File: src/rtl/btn_cond_pkg.sv
// Shared widths and debounce state encoding for the button conditioner.
package btn_cond_pkg;

    localparam int CODE_W = 7;
    localparam int CNT_W  = 16;

    typedef enum logic [1:0] {
        STABLE_HI = 2'b00,
        COUNT_LO  = 2'b01,
        STABLE_LO = 2'b11,
        COUNT_HI  = 2'b10
    } db_state_e;

endpackage

File: src/rtl/button_conditioner_debounce_cell.sv
// One active-low button: 2-flop synchronizer, debounce FSM, one-cycle press strobe.
//
// state     | meaning
// STABLE_HI | released, level accepted
// COUNT_LO  | low seen, counting stable low cycles
// STABLE_LO | pressed, level accepted
// COUNT_HI  | high seen, counting stable high cycles
module debounce_cell
    import btn_cond_pkg::*;
#(
    parameter logic [CNT_W-1:0] DEBOUNCE_CYCLES = 16'd1000
) (
    input  logic clk,
    input  logic rst,
    input  logic btn_raw,
    output logic press
);

    localparam logic [CNT_W-1:0] TERM_CNT = DEBOUNCE_CYCLES - CNT_W'(1);

    logic             sync1_q, sync2_q;
    logic [1:0]       settle_q, settle_d;
    db_state_e        state_q, state_d;
    logic [CNT_W-1:0] cnt_q, cnt_d;
    logic             in_lo_q, in_lo_d;
    logic             armed_q, armed_d;
    logic             btn_lo;

    always_ff @(posedge clk or posedge rst) begin
        if (rst) begin
            sync1_q  <= 1'b1;
            sync2_q  <= 1'b1;
            settle_q <= '0;
            state_q  <= STABLE_HI;
            cnt_q    <= '0;
            in_lo_q  <= 1'b0;
            armed_q  <= 1'b0;
        end else begin
            sync1_q  <= btn_raw;
            sync2_q  <= sync1_q;
            settle_q <= settle_d;
            state_q  <= state_d;
            cnt_q    <= cnt_d;
            in_lo_q  <= in_lo_d;
            armed_q  <= armed_d;
        end
    end

    assign btn_lo = ~sync2_q;

    always_comb begin
        state_d = state_q;
        cnt_d   = '0;
        unique case (state_q)
            STABLE_HI: begin
                if (btn_lo) begin
                    state_d = COUNT_LO;
                    cnt_d   = CNT_W'(1);
                end
            end
            COUNT_LO: begin
                if (!btn_lo) begin
                    state_d = STABLE_HI;
                end else if (cnt_q == TERM_CNT) begin
                    state_d = STABLE_LO;
                end else begin
                    cnt_d = cnt_q + CNT_W'(1);
                end
            end
            STABLE_LO: begin
                if (!btn_lo) begin
                    state_d = COUNT_HI;
                    cnt_d   = CNT_W'(1);
                end
            end
            COUNT_HI: begin
                if (btn_lo) begin
                    state_d = STABLE_LO;
                end else if (cnt_q == TERM_CNT) begin
                    state_d = STABLE_HI;
                end else begin
                    cnt_d = cnt_q + CNT_W'(1);
                end
            end
            default: state_d = STABLE_HI;
        endcase
    end

    // Synchronizer reset value is a fake "released" level; only arm once a
    // real high sample has propagated through, so a button held across reset
    // must be released and pressed again before it counts.
    always_comb begin
        settle_d = {settle_q[0], 1'b1};
        armed_d  = armed_q | (settle_q[1] & (state_q == STABLE_HI) & ~btn_lo);
        in_lo_d  = (state_q == STABLE_LO) || (state_q == COUNT_HI);
        press    = (state_q == STABLE_LO) & ~in_lo_q & armed_q;
    end

endmodule

File: src/rtl/button_conditioner.sv
// Debounced set/enter buttons with a code-word capture and valid/ready handoff.
// Optional sticky overrun flag: define BUTTON_CONDITIONER_OVERRUN_EN.
module button_conditioner
    import btn_cond_pkg::*;
#(
    parameter logic [CNT_W-1:0] DEBOUNCE_CYCLES = 16'd1000
) (
    input  logic              clk,
    input  logic              rst,
    input  logic              set_btn_raw,
    input  logic              enter_btn_raw,
    input  logic [CODE_W-1:0] code_raw,
    output logic              set_pulse,
    output logic              enter_pulse,
    output logic [CODE_W-1:0] code_out,
    output logic              code_valid,
    input  logic              code_ready,
    output logic              overrun
);

    logic              set_press, enter_press;
    logic [CODE_W-1:0] code_meta_q, code_sync_q;
    logic              set_pulse_q, set_pulse_d;
    logic              enter_pulse_q, enter_pulse_d;
    logic [CODE_W-1:0] code_out_q, code_out_d;
    logic              code_valid_q, code_valid_d;

    debounce_cell #(.DEBOUNCE_CYCLES(DEBOUNCE_CYCLES)) u_set (
        .clk     (clk),
        .rst     (rst),
        .btn_raw (set_btn_raw),
        .press   (set_press)
    );

    debounce_cell #(.DEBOUNCE_CYCLES(DEBOUNCE_CYCLES)) u_enter (
        .clk     (clk),
        .rst     (rst),
        .btn_raw (enter_btn_raw),
        .press   (enter_press)
    );

    always_ff @(posedge clk or posedge rst) begin
        if (rst) begin
            code_meta_q   <= '1;
            code_sync_q   <= '1;
            set_pulse_q   <= 1'b0;
            enter_pulse_q <= 1'b0;
            code_out_q    <= '0;
            code_valid_q  <= 1'b0;
        end else begin
            code_meta_q   <= code_raw;
            code_sync_q   <= code_meta_q;
            set_pulse_q   <= set_pulse_d;
            enter_pulse_q <= enter_pulse_d;
            code_out_q    <= code_out_d;
            code_valid_q  <= code_valid_d;
        end
    end

    // Capture happens on the same edge that raises set_pulse, so a new press
    // always wins over a transfer completing in that cycle.
    always_comb begin
        set_pulse_d   = set_press;
        enter_pulse_d = enter_press;
        code_out_d    = code_out_q;
        code_valid_d  = code_valid_q;
        if (set_press) begin
            code_out_d   = code_sync_q;
            code_valid_d = 1'b1;
        end else if (code_valid_q && code_ready) begin
            code_valid_d = 1'b0;
        end
    end

`ifdef BUTTON_CONDITIONER_OVERRUN_EN
    logic overrun_q, overrun_d;
    logic lost_code;

    assign lost_code = set_press & code_valid_q & ~code_ready;

    always_comb begin
        overrun_d = overrun_q;
        if (enter_press) overrun_d = 1'b0;
        if (lost_code)   overrun_d = 1'b1;
    end

    always_ff @(posedge clk or posedge rst) begin
        if (rst) overrun_q <= 1'b0;
        else     overrun_q <= overrun_d;
    end

    assign overrun = overrun_q;
`else
    assign overrun = 1'b0;
`endif

    assign set_pulse   = set_pulse_q;
    assign enter_pulse = enter_pulse_q;
    assign code_out    = code_out_q;
    assign code_valid  = code_valid_q;

endmodule

File: config.mk
export PLATFORM = ihp-sg13g2
export DESIGN_NAME = button_conditioner
export DESIGN_NICKNAME = d
export VERILOG_FILES = /design/src/rtl/btn_cond_pkg.sv /design/src/rtl/button_conditioner_debounce_cell.sv /design/src/rtl/button_conditioner.sv
export SDC_FILE = /design/constraint.sdc
export NUM_CORES = 1
export LEC_CHECK = 0
export BUFFER_PORTS_ARGS = -buffer_cell sg13g2_buf_1
export CAP_MARGIN = 20
export CORE_MARGIN = 22
export CORE_UTILIZATION = 30
export DETAILED_ROUTE_END_ITERATION = 6
export HOLD_SLACK_MARGIN = 0.05
export PLACE_DENSITY = 0.51
export SYNTH_ARGS = -nofsm -noshare
export SYNTH_HDL_FRONTEND = slang
export SYNTH_SLANG_ARGS = --single-unit
File: constraint.sdc
create_clock -name clk -period 2.2 [get_ports clk]
set_input_delay 0.11 -clock clk [delete_from_list [all_inputs] [get_ports clk]]
set_output_delay 0.11 -clock clk [all_outputs]
set_load 0.05 [all_outputs]
**Word-level counts from Yosys, hierarchy flattened**

Cells that the tools add are included.

- Register bits after elaboration: 72
- Bits of input ports: 12
- Output and inout bits: 11
- Word-level logic and storage cells: 86

- $add $sub $neg: 2
- Eq/ne operators: 16
- Muxes and demuxes: 28
- Bitwise operators: 12
- Reduce and logical (&&, ||, !) cells: 8

Operators by type and width:

| kind | count |
|---|---|
| 16-bit one-hot mux with 4 select lines | 2 |
| 16-bit two-way mux | 6 |
| 16-bit by 1-bit adder with 16-bit output, second input constant | 2 |
| 16-bit by 10-bit == test with 1-bit output, second input constant | 2 |
| 2-bit two-way mux | 12 |
| 2-bit one-hot mux with 4 select lines | 2 |
| 1-bit AND | 8 |
| 2-bit == test, second input constant | 4 |
| 4-bit AND reduction | 2 |
| 1-bit two-way mux | 6 |
| 3-bit by 1-bit inequality test with 1-bit output, second input constant | 2 |
| 3-bit inequality test, second input constant | 2 |
| 2-bit by 1-bit == test with 1-bit output, second input constant | 2 |
| 2-bit zero test | 2 |
| 2-bit by 1-bit inequality test with 1-bit output, second input constant | 2 |
| 2-bit inequality test, second input constant | 2 |
| 1-bit logical OR | 2 |
| 1-bit NOT | 2 |
| 1-bit OR | 2 |
| 2-bit nonzero test | 1 |
| 1-bit logical AND | 1 |

**Logic depth before layout (Yosys ltp)**

Gate-level depths: netlist (run 1).

- Depth after elaboration: 4
- Gate-level depth with buffers: 6

**Cells and area by module**

Synthesis (run 1) repeated with hierarchy kept, for this count alone.

- Cell total of the unflattened synthesis: 275
- Area total of the unflattened synthesis: 5,563.0 µm²

Modules (own cells, without submodules):

| module | times used | cells each | area each (µm²) | sequential area each (µm²) |
|---|---|---|---|---|
| debounce_cell | 2 | 112 | 2,050.3 | 1,175.7 |
| button_conditioner | 1 | 51 | 1,462.4 | 1,175.7 |

**Worst setup path before layout (run 1)**

Ideal clock, no wire load.

- Path kind: flip-flop to flip-flop
- Start point: register u_set.cnt_q[5]
- End point: register u_set.cnt_q[14]
- Setup time: 120 ps
- Arrival: 902 ps
- Path slack: 1,178 ps
- Stages on the path, launching flop included: 5
- Cell sequence: dfrbpq_1 nand4_1 nor4_2 a221oi_1 nand2b_1

- Word-level cells in the longest chain between the ends: 4

Ends and longest elaborated chain:

| what | RTL line | text |
|---|---|---|
| start: declaration | button_conditioner_debounce_cell.sv:24 | `logic [CNT_W-1:0] cnt_q, cnt_d;` |
| start signal: assignment | button_conditioner_debounce_cell.sv:43 | `cnt_q <= cnt_d;` |
| 16-bit by 1-bit adder with 16-bit output / 16-bit by 10-bit == test with 1-bit output (equally long branches) | n/a |  |
| 16-bit two-way mux * | button_conditioner_debounce_cell.sv:64, button_conditioner_debounce_cell.sv:79 |  |
| 16-bit two-way mux (on tied branches) | button_conditioner_debounce_cell.sv:77, button_conditioner_debounce_cell.sv:62 |  |
| 16-bit one-hot mux with 4 select lines * | button_conditioner_debounce_cell.sv:54 | `unique case (state_q)` |
| named net u_set.cnt_d[14] | button_conditioner_debounce_cell.sv:24 |  |

Mark *: on every way through the listed nets, which the timed path passes. The rest lies on a longest branch.
A chain may end at the register's enable or synchronous reset.

**Final worst setup path (run 1)**

- Start point: register u_set.cnt_q[0]
- End point: register u_set.cnt_q[15]

The elaborated chain is that of the path after synthesis.

==> results of run 1 <==
==> worst paths after layout <==
path | from | to | slack (ns) | cells after the start
setup / recovery | u_set.cnt_q[0] | u_set.cnt_q[15] | 0.94 | 4
hold / removal | rst | code_sync_q[5] | 0.11 | 2
setup reg to reg | u_set.cnt_q[0] | u_set.cnt_q[15] | 0.94 | 4
hold reg to reg | code_meta_q[2] | code_sync_q[2] | 0.19 | 0
max in group asynchronous | rst | u_set.cnt_q[0] | 1.56 | 4
min in group clk | code_meta_q[2] | code_sync_q[2] | 0.19 | 0
==> synthesized netlist by cell type (all sizes together) <==
cell type	number
and4	2
mux2	1
buf	10
o21ai	15
dfrbpq	70
nand3	8
nand3b	2
inv	23
xor2	10
and2	2
nand2b	5
nand2	19
or3	1
a221oi	3
nor3	6
or2	4
tiehi	1
nor2	31
nor4	10
tielo	1
a21oi	2
or4	3
xnor2	19
nand4	14
and3	1
nor2b	2
==> cell type report <==
| cell class | count | area, um2 | share of cell area, % |
|---|---|---|---|
| inverters | 23 | 125.2 | 2.051 |
| flip-flops and latches | 70 | 3429 | 56.17 |
| clock inverters | 10 | 54.43 | 0.8915 |
| multi-input cells | 160 | 1651 | 27.04 |
| repair buffers | 47 | 439.1 | 7.192 |
| tie cells | 2 | 14.52 | 0.2377 |
| clock buffers | 17 | 391.9 | 6.419 |
==> flip-flops by register name, summed over array words and instances, names as in the netlist, 2 cells and up <==
register          flops
code_out              7
u_enter.state_q       2
code_meta_q           7
u_set.cnt_q          16
u_enter.cnt_q        16
u_set.state_q         2
code_sync_q           7
u_enter.settle_q      2
==> cells in the final DEF (no fill, tap or decap) <==
cell	count
o21ai_1	15
nand2b_1	5
xnor2_1	19
or2_1	4
inv_1	33
a21oi_1	2
tiehi	1
mux2_1	1
and3_1	1
a221oi_1	3
buf_1	36
and4_1	2
xor2_1	10
nand4_1	14
nand3_1	8
nand3b_1	2
dfrbpq_1	70
nor2b_1	2
nor4_1	8
tielo	1
or4_1	3
buf_4	2
and2_1	2
nor3_1	6
nor2_1	31
dlygate4sd3_1	10
or3_1	1
nor4_2	2
buf_8	16
nand2_1	19
==> cell families (layout without fill, tap and decap cells) <==
logic type | count (synthesis) | count (layout) | synth area share, %
mux | 1 | 1 | 0.3428
compound gates | 20 | 20 | 3.737
buf+inv | 33 | 97 | 3.737
other cells | 2 | 2 | 0.2743
xor+xnor | 29 | 29 | 7.953
flops | 70 | 70 | 64.79
simple gates | 110 | 110 | 19.16
==> layer usage <==
metal / global-route usage [%] / routed length, um
Metal2: 8.599 / 3973
Metal3: 5.883 / 3323
Metal4: 0 / 25
Metal5: 0 / 0
==> power by group through the flow <==
stage	Sequential [mW]	Clock (mW)	Combinational, mW
CTS	1.73	0.927	0.0576
global placement	1.75	0	0.0463
finish	1.74	0.903	0.0559
floorplan	1.75	0	0.0300
global route	1.74	0.976	0.0630
detailed placement	1.75	0	0.0468
==> stage by stage <==
step	cells	utilization (%)	hold slack (ns)	worst slack, ns
3_5_place_dp	292	32.28	0.1842	0.9400
5_1_grt	329	35.86	0.1098	0.8361
3_3_place_gp	292	32.28	0.1853	0.9810
2_1_floorplan	265	-	0.1608	0.6611
6_report	329	35.86	0.1097	0.9382
4_1_cts	329	35.86	0.1181	0.9392
==> impl_metrics.json, run 1 <==
{
  "core_um2": 17030,
  "yosysSeqAreaShare_pct": 64.79,
  "path_buf_inv": 0,
  "ios": 23,
  "clock_skew_ns": 0.007567,
  "violations": "max-fanout violations",
  "end_kind": "register",
  "netSwitchingPower_mw": 0.3838,
  "finalMaxSlewViolations": 0,
  "cts_tree": "built",
  "synthCells": 265,
  "syn_nets": 277,
  "crit_path_max_fanout": 8,
  "wl_per_cell_um": 22.26,
  "hold_viol_final": 0,
  "period_share_pct": 57.35,
  "p_leak_nw": 709.4,
  "cp_slowest_cell": "nand3_1",
  "grt_util_all_layers_pct": 3.545,
  "fp-row-count": 34,
  "synth.area.top_cells": "dfrbpq_1 65%, xnor2_1 5.2%, nor2_1 4.3%",
  "drc_errors": 0,
  "die_y_um": 176.8,
  "p_total_mw": 2.694,
  "yosysUniqueCellTypes": 27,
  "cts_max_level": 4,
  "drv_fanout": 1,
  "fin_area_um2": 6105,
  "vias": 1906,
  "antenna_found_initial": 0,
  "worstPathRequired_ns": 2.41,
  "intPower_mw": 2.310,
  "ys_ff_latch": 70,
  "run_status": "finished, violations left",
  "vdd_drop_max_mv": 2.358,
  "ctsResizeCount": 0,
  "power.share.switching_pct": 14.25,
  "netlist_area_um2": 5293,
  "setup_viol": 0,
  "critical-path-max-stage-delay_ns": 0.35,
  "cts_buffer_depth": 2,
  "totalWireLength_mm": 7.322,
  "cts_num_sinks": 70,
  "dp_hpwl_mm": 5.185,
  "maxSlewHeadroom_pct": 84.35,
  "seqPwrFrac_pct": 64.4,
  "diodes": 0,
  "layout-drive-gt1-share_pct": 6.079,
  "clkSlewWorstSetupHoldPaths_ns": 0.03,
  "grt_overflow": 0,
  "nets": 333,
  "power.density_nw_per_um2": 441.2,
  "cpLargestDelayFamily": "simple AND/OR/NAND/NOR gates",
  "fillers": 1078,
  "cts_setup_buffers": 0,
  "initialDrtViolationCount": 55,
  "finalSetupTns_ns": 0,
  "period_needed_ns": 1.262,
  "root_buffer": "buf_4",
  "die_w_um": 176.8,
  "initial_utilization_pct": 31.08,
  "io_buffer_count": 21,
  "ys_warn_count": 1,
  "grt_max_degree": 17,
  "syn2layout_area_growth_pct": 15.36,
  "criticalPathCategory": "reg -> reg",
  "tightest_slew_ns": 0.3924,
  "cts_hold_buf": 10,
  "viasPerCell": 5.793,
  "yosys.area.top_type": "dfrbpq_1",
  "dr.pass1.iters": 4,
  "grt_pass1_vias": 1985,
  "taps": 0,
  "critPathLaunchType": "register",
  "place.gp.congestion": 0.4765,
  "numCtsBuffers": 17,
  "post_dp_cell_area_um2": 5496,
  "clock_latency_ns": 0.33,
  "die_area_um2": 31270,
  "hp-class": "in -> async",
  "clockPowerShare_pct": 33.5,
  "power_frac_comb_pct": 2.1,
  "grt_pass1_wl_mm": 12.15,
  "maxCapViolations": 0,
  "worstPathCellList": "nand3_1 > nor4_2 > a221oi_1 > nand2b_1",
  "yosysTopAreaCellShare_pct": 64.79,
  "fmax_mhz": 792.5,
  "syn_area_per_cell_um2": 19.97,
  "rsz0062_at_grt": "no",
  "crit_arrival_ns": 1.48,
  "ant_nets": 0
}
Note: power is estimated with default switching activity, not from simulation.
==> run 2, diff against run 1 <==
--- a/config.mk
+++ b/config.mk
@@ -11,7 +11,7 @@
 export CORE_UTILIZATION = 30
 export DETAILED_ROUTE_END_ITERATION = 6
 export HOLD_SLACK_MARGIN = 0.05
-export PLACE_DENSITY = 0.51
+export PLACE_DENSITY = 0.52
 export SYNTH_ARGS = -nofsm -noshare
 export SYNTH_HDL_FRONTEND = slang
 export SYNTH_SLANG_ARGS = --single-unit
==> constraint.sdc (replaced) <==
create_clock -name clk -period 1.14 [get_ports clk]
set_input_delay 0.057 -clock clk [delete_from_list [all_inputs] [get_ports clk]]
set_output_delay 0.057 -clock clk [all_outputs]
set_load 0.05 [all_outputs]
==> impl_metrics.json, run 2 (synthesis gave the netlist of run 1 again) <==
{
  "run_status": "finished, violations left",
  "violations": "max-fanout violations",
  "drc_errors": 0,
  "totalWireLength_mm": 7.195,
  "vias": 1941,
  "grt_util_all_layers_pct": 3.510,
  "numCtsBuffers": 17,
  "seqPwrFrac_pct": 64.1,
  "fillers": 1078,
  "grt_max_degree": 17,
  "reg2reg_to": "u_set.cnt_q[6]",
  "crit-reg2reg-launch": "u_set.cnt_q[1]",
  "fmax_mhz": 984.0,
  "clock_latency_ns": 0.33,
  "dp_hpwl_mm": 5.241,
  "io_buffer_count": 21,
  "finalSetupTns_ns": 0,
  "p_leak_nw": 699.7,
  "die_y_um": 176.8,
  "ant_nets": 0,
  "initial_utilization_pct": 31.08,
  "viasPerCell": 5.499,
  "initialDrtViolationCount": 74,
  "setup_viol": 0,
  "criticalPathCategory": "reg -> reg",
  "grt_overflow": 0,
  "intPower_mw": 4.468,
  "cts_tree": "built",
  "cpLargestDelayFamily": "simple AND/OR/NAND/NOR gates",
  "drv_fanout": 1,
  "wl_per_cell_um": 20.38,
  "setup.worst_path.start": "u_set.cnt_q[1]",
  "tightest_slew_ns": 0.2288,
  "worstPathCellList": "nand3_1 > buf_1 > buf_1 > nor3_1 > xnor2_1 > nor2_1",
  "grt_pass1_wl_mm": 12.38,
  "critical-path-max-stage-delay_ns": 0.20,
  "antenna_found_initial": 0,
  "dr.pass1.iters": 4,
  "clkSlewWorstSetupHoldPaths_ns": 0.03,
  "cp_slowest_cell": "nand3_1",
  "r2r_cells": 6,
  "rsz0062_at_grt": "no",
  "multi_input_area_um2": 1651,
  "layout-drive-gt1-share_pct": 7.365,
  "nets": 357,
  "root_buffer": "buf_4",
  "critPathLaunchType": "register",
  "cp.depth": 6,
  "path_common_cell": "buf_1",
  "period_needed_ns": 1.016,
  "maxCapViolations": 0,
  "clock_skew_ns": 0.003945,
  "crit_end": "u_set.cnt_q[6]",
  "ios": 23,
  "final_cell_mix": "70 x dfrbpq_1, 54 x buf_1, 32 x inv_1",
  "power.share.switching_pct": 14.31,
  "die_area_um2": 31270,
  "path_buf_inv": 2,
  "crit_arrival_ns": 1.23,
  "power.density_nw_per_um2": 826.6,
  "core_um2": 17030,
  "end_kind": "register",
  "p_total_mw": 5.215,
  "worstPathRequired_ns": 1.35,
  "cts_max_level": 4,
  "cts_num_sinks": 70,
  "grt_pass1_vias": 2098,
  "vdd_drop_max_mv": 14.84,
  "cts_buffer_depth": 2,
  "crit_path_max_fanout": 4,
  "fin_util_pct": 37.05,
  "hp-class": "in -> reg",
  "ff2ff_setup_slack_ns": 0.12,
  "maxSlewHeadroom_pct": 90.87,
  "top_regs": "u_enter.cnt_q: 16 flops, u_set.cnt_q: 16 flops",
  "period_share_pct": 89.15,
  "taps": 0,
  "register_area_um2": 3429,
  "place.gp.congestion": 0.4749,
  "layout_commonest_cell": "dfrbpq_1",
  "finalMaxSlewViolations": 0,
  "netSwitchingPower_mw": 0.7462,
  "syn2layout_area_growth_pct": 19.20,
  "power_frac_comb_pct": 2.4,
  "clockPowerShare_pct": 33.5,
  "diodes": 0,
  "fp-row-count": 34,
  "hold_viol_final": 0,
  "die_w_um": 176.8
}
-- run 2: cell count changes in the layout (fill, tap and decap cells not counted), sizes merged --
cell / previous run / this run
buf: 54 / 77
dlygate4sd3: 10 / 11
-- run 2: worst reg2reg max path: stages (launching register included) --
cell      delay, ns
dfrbpq_1       0.19
nand3_1        0.20
buf_1          0.14
buf_1          0.09
nor3_1         0.13
xnor2_1        0.12
nor2_1         0.04
-- run 2: routing by layer --
layer	track usage, %	up-vias	routed length (um)
Metal5	0	-	0
Metal4	0	0	13
Metal3	5.559	4	3042
Metal2	8.861	836	4139
Metal1	-	1101	-
-- run 2: worst min-delay path by stage --
stage                  startpoint         endpoint  cells past startpoint
floorplan             code_raw[0]   code_meta_q[0]                      1
global placement      code_raw[3]   code_meta_q[3]                      2
detailed placement    code_raw[3]   code_meta_q[3]                      2
CTS                   code_raw[3]   code_meta_q[3]                      3
global route          code_raw[5]   code_meta_q[5]                      3
finish              enter_btn_raw  u_enter.sync1_q                      3
-- run 2: final cells by class --
cell class,instances,share of cell area (%)
multi-input combinational,160,26.17
timing repair buffer,71,10.15
clock buffer,17,6.212
inverter,23,2.013
sequential,70,54.36
clock inverter,10,0.8628
tie,2,0.2301
-- run 2: repair_timing --
| action | in CTS | in global routing |
|---|---|---|
| hold buffers | 11 | 0 |
| endpoints found under the setup margin | 0 | 2 |
| hold endpoints to repair | 12 | 0 |
| setup buffers | 0 | 1 |
| gates resized for setup | 0 | 0 |
-- run 2: metrics by stage --
stage	cells	setup slack [ns]	hold WS [ns]	instance area, um2
3_3_place_gp	314	0.1033	0.1657	5674
4_1_cts	352	0.06289	0.1756	6300
6_report	353	0.1237	0.1893	6309
3_5_place_dp	314	0.08186	0.1672	5674
2_1_floorplan	265	0.1177	0.1078	5294
5_1_grt	353	0.009352	0.1649	6309
-- run 2: power by group through the flow --
stage | clock [mW] | combinational (mW) | sequential [mW]
2_1_floorplan | 0 | 0.0580 | 3.38
3_3_place_gp | 0 | 0.104 | 3.38
3_5_place_dp | 0 | 0.104 | 3.38
4_1_cts | 1.79 | 0.128 | 3.34
5_1_grt | 1.90 | 0.139 | 3.35
6_report | 1.75 | 0.124 | 3.35
==> run 3, diff against run 2 <==
--- a/config.mk
+++ b/config.mk
@@ -5,13 +5,14 @@
 export SDC_FILE = /design/constraint.sdc
 export NUM_CORES = 1
 export LEC_CHECK = 0
+export ABC_AREA = 1
 export BUFFER_PORTS_ARGS = -buffer_cell sg13g2_buf_1
 export CAP_MARGIN = 20
 export CORE_MARGIN = 22
 export CORE_UTILIZATION = 30
 export DETAILED_ROUTE_END_ITERATION = 6
 export HOLD_SLACK_MARGIN = 0.05
-export PLACE_DENSITY = 0.52
+export PLACE_DENSITY = 0.53
 export SYNTH_ARGS = -nofsm -noshare
 export SYNTH_HDL_FRONTEND = slang
 export SYNTH_SLANG_ARGS = --single-unit
==> impl_metrics.json, run 3 <==
{
  "die_y_um": 174.0,
  "hold_viol_final": 0,
  "drv_fanout": 1,
  "grt_pass1_vias": 2173,
  "cts_num_sinks": 70,
  "yosysTopAreaCellShare_pct": 67.60,
  "rsz0062_at_grt": "yes",
  "criticalPathCategory": "reg -> reg",
  "syn_nets": 291,
  "synth_compound_area_share_pct": 3.539,
  "worstPathRequired_ns": 1.36,
  "ios": 23,
  "dp_hpwl_mm": 5.045,
  "period_needed_ns": 1.128,
  "grt_util_all_layers_pct": 3.609,
  "layout-drive-gt1-share_pct": 13.58,
  "clkSlewWorstSetupHoldPaths_ns": 0.03,
  "p_total_mw": 5.296,
  "maxCapViolations": 0,
  "layout_commonest_cell": "dfrbpq_1",
  "vias": 2028,
  "drc_errors": 0,
  "cts_tree": "built",
  "tightest_slew_ns": 0.2431,
  "clock_latency_ns": 0.33,
  "synth.area.mux_share_pct": 0,
  "yosysSeqAreaShare_pct": 67.60,
  "maxSlewHeadroom_pct": 90.30,
  "fin_util_pct": 37.82,
  "grt_max_degree": 17,
  "finalMaxSlewViolations": 0,
  "final_cell_mix": "68 x dfrbpq_1, 59 x buf_1, 58 x inv_1",
  "holdWs_ns": 0.1853,
  "fp-row-count": 34,
  "taps": 0,
  "synth-xor-area-share_pct": 0,
  "core_um2": 16660,
  "finalSetupTns_ns": 0,
  "ys_warn_count": 1,
  "power.density_nw_per_um2": 840.6,
  "die_w_um": 174.0,
  "cts_max_level": 4,
  "violations": "max-fanout violations",
  "syn2layout_area_growth_pct": 24.18,
  "end_kind": "register",
  "netlist_area_um2": 5073,
  "crit_path_max_fanout": 4,
  "die_area_um2": 30290,
  "clock_skew_ns": 0.006643,
  "synthCells": 279,
  "ant_nets": 0,
  "run_status": "finished, violations left",
  "synth.area.top_cells": "dfrbpq_1 68%, nor2_1 6.6%, inv_1 5.4%",
  "vdd_drop_max_mv": 10.92,
  "top_regs": "u_enter.cnt_q: 16 flops, u_set.cnt_q: 16 flops",
  "crit_arrival_ns": 1.35,
  "fmax_mhz": 886.5,
  "initial_utilization_pct": 30.46,
  "synth_simple_gate_area_share_pct": 22.64,
  "p_leak_nw": 678.1,
  "nets": 382,
  "synth_comb_area_leader": "simple AND/OR/NAND/NOR gates",
  "grt_overflow": 0,
  "syn_area_per_cell_um2": 18.18,
  "synth.most_common_cell": "dfrbpq_1",
  "grt_pass1_wl_mm": 12.51,
  "place.gp.congestion": 0.4784,
  "wl_per_cell_um": 18.93,
  "dr.pass1.iters": 4,
  "period_share_pct": 98.96,
  "viasPerCell": 5.295,
  "root_buffer": "buf_4",
  "synth_top_flop_cell": "dfrbpq_1",
  "numCtsBuffers": 17,
  "critPathLaunchType": "register",
  "antenna_found_initial": 0,
  "yosysUniqueCellTypes": 22,
  "cts_buffer_depth": 2,
  "yosys.area.top_type": "dfrbpq_1",
  "diodes": 0,
  "netlist_top_cells_count": "70 x dfrbpq_1, 50 x inv_1, 46 x nor2_1",
  "hp-class": "in -> reg",
  "ys_ff_latch": 70,
  "setup_viol": 0,
  "initialDrtViolationCount": 36,
  "totalWireLength_mm": 7.251,
  "io_buffer_count": 21
}
-- run 3: worst paths after layout --
kind,from,to,slack (ns),cells after the start
setup / recovery,u_set.cnt_q[2],u_set.cnt_q[15],0.01,9
hold / removal,code_raw[3],code_meta_q[3],0.19,3
setup reg to reg,u_set.cnt_q[2],u_set.cnt_q[15],0.01,9
hold reg to reg,code_meta_q[5],code_sync_q[5],0.19,0
max in group asynchronous,rst,u_set.cnt_q[5],0.34,5
min in group asynchronous,rst,code_sync_q[1],0.37,3
-- run 3: worst max-delay path, cell delays in order (launching register included) --
cell,delay [ns]
dfrbpq_1,0.18
nand3_1,0.13
nor3_2,0.10
nand4_1,0.12
buf_4,0.11
nor3_2,0.11
buf_1,0.10
nand4_1,0.08
nand2_1,0.06
nor2b_2,0.03
-- run 3: cell type report --
class	count	area (um2)
inverter	50	275.8
timing repair buffer	76	691.3
clock buffer	22	428.2
tie	2	14.52
sequential	70	3433
fill	1061	10360
clock inverter	10	54.43
multi-input combinational	153	1403
-- run 3: layer usage --
metal | routed length, um | part of all wire (%) | up-vias | global-route usage, %
Metal1 | - | - | 1138 | -
Metal2 | 4164 | 57 | 882 | 9.260
Metal3 | 3062 | 42 | 8 | 5.574
Metal5 | 0 | 0 | - | 0
Metal4 | 24 | 0.33 | 0 | 0.04474
-- run 3: timing repair --
item,in CTS,in global routing
gates resized for setup,1,20
hold endpoints to repair,13,0
pin swaps,0,6
hold buffers,11,0
endpoints found under the setup margin,6,18
cloned,0,0
setup buffers,0,14
-- run 3: cell families (layout without fill, tap and decap cells) --
group,after synthesis,count (layout)
AOI/OAI and AO/OA,19,19
other,2,2
and+or+nand+nor,134,134
DFF,70,70
buffers and inverters,54,158
-- run 3: through the flow --
step | cell area, um2 | worst slack (ns) | std cells
after floorplan | 5077 | -0.06394 | 279
after detailed placement | 5470 | -0.01698 | 329
after global placement | 5470 | -0.01228 | 329
after CTS | 6144 | 0.02913 | 372
after global routing | 6300 | -0.09622 | 383
final | 6300 | 0.01191 | 383
-- run 3: where the power goes --
group | internal, mW | switching (mW)
Sequential | 3.33 | 0.0107
Combinational | 0.0544 | 0.0764
Clock | 1.13 | 0.686
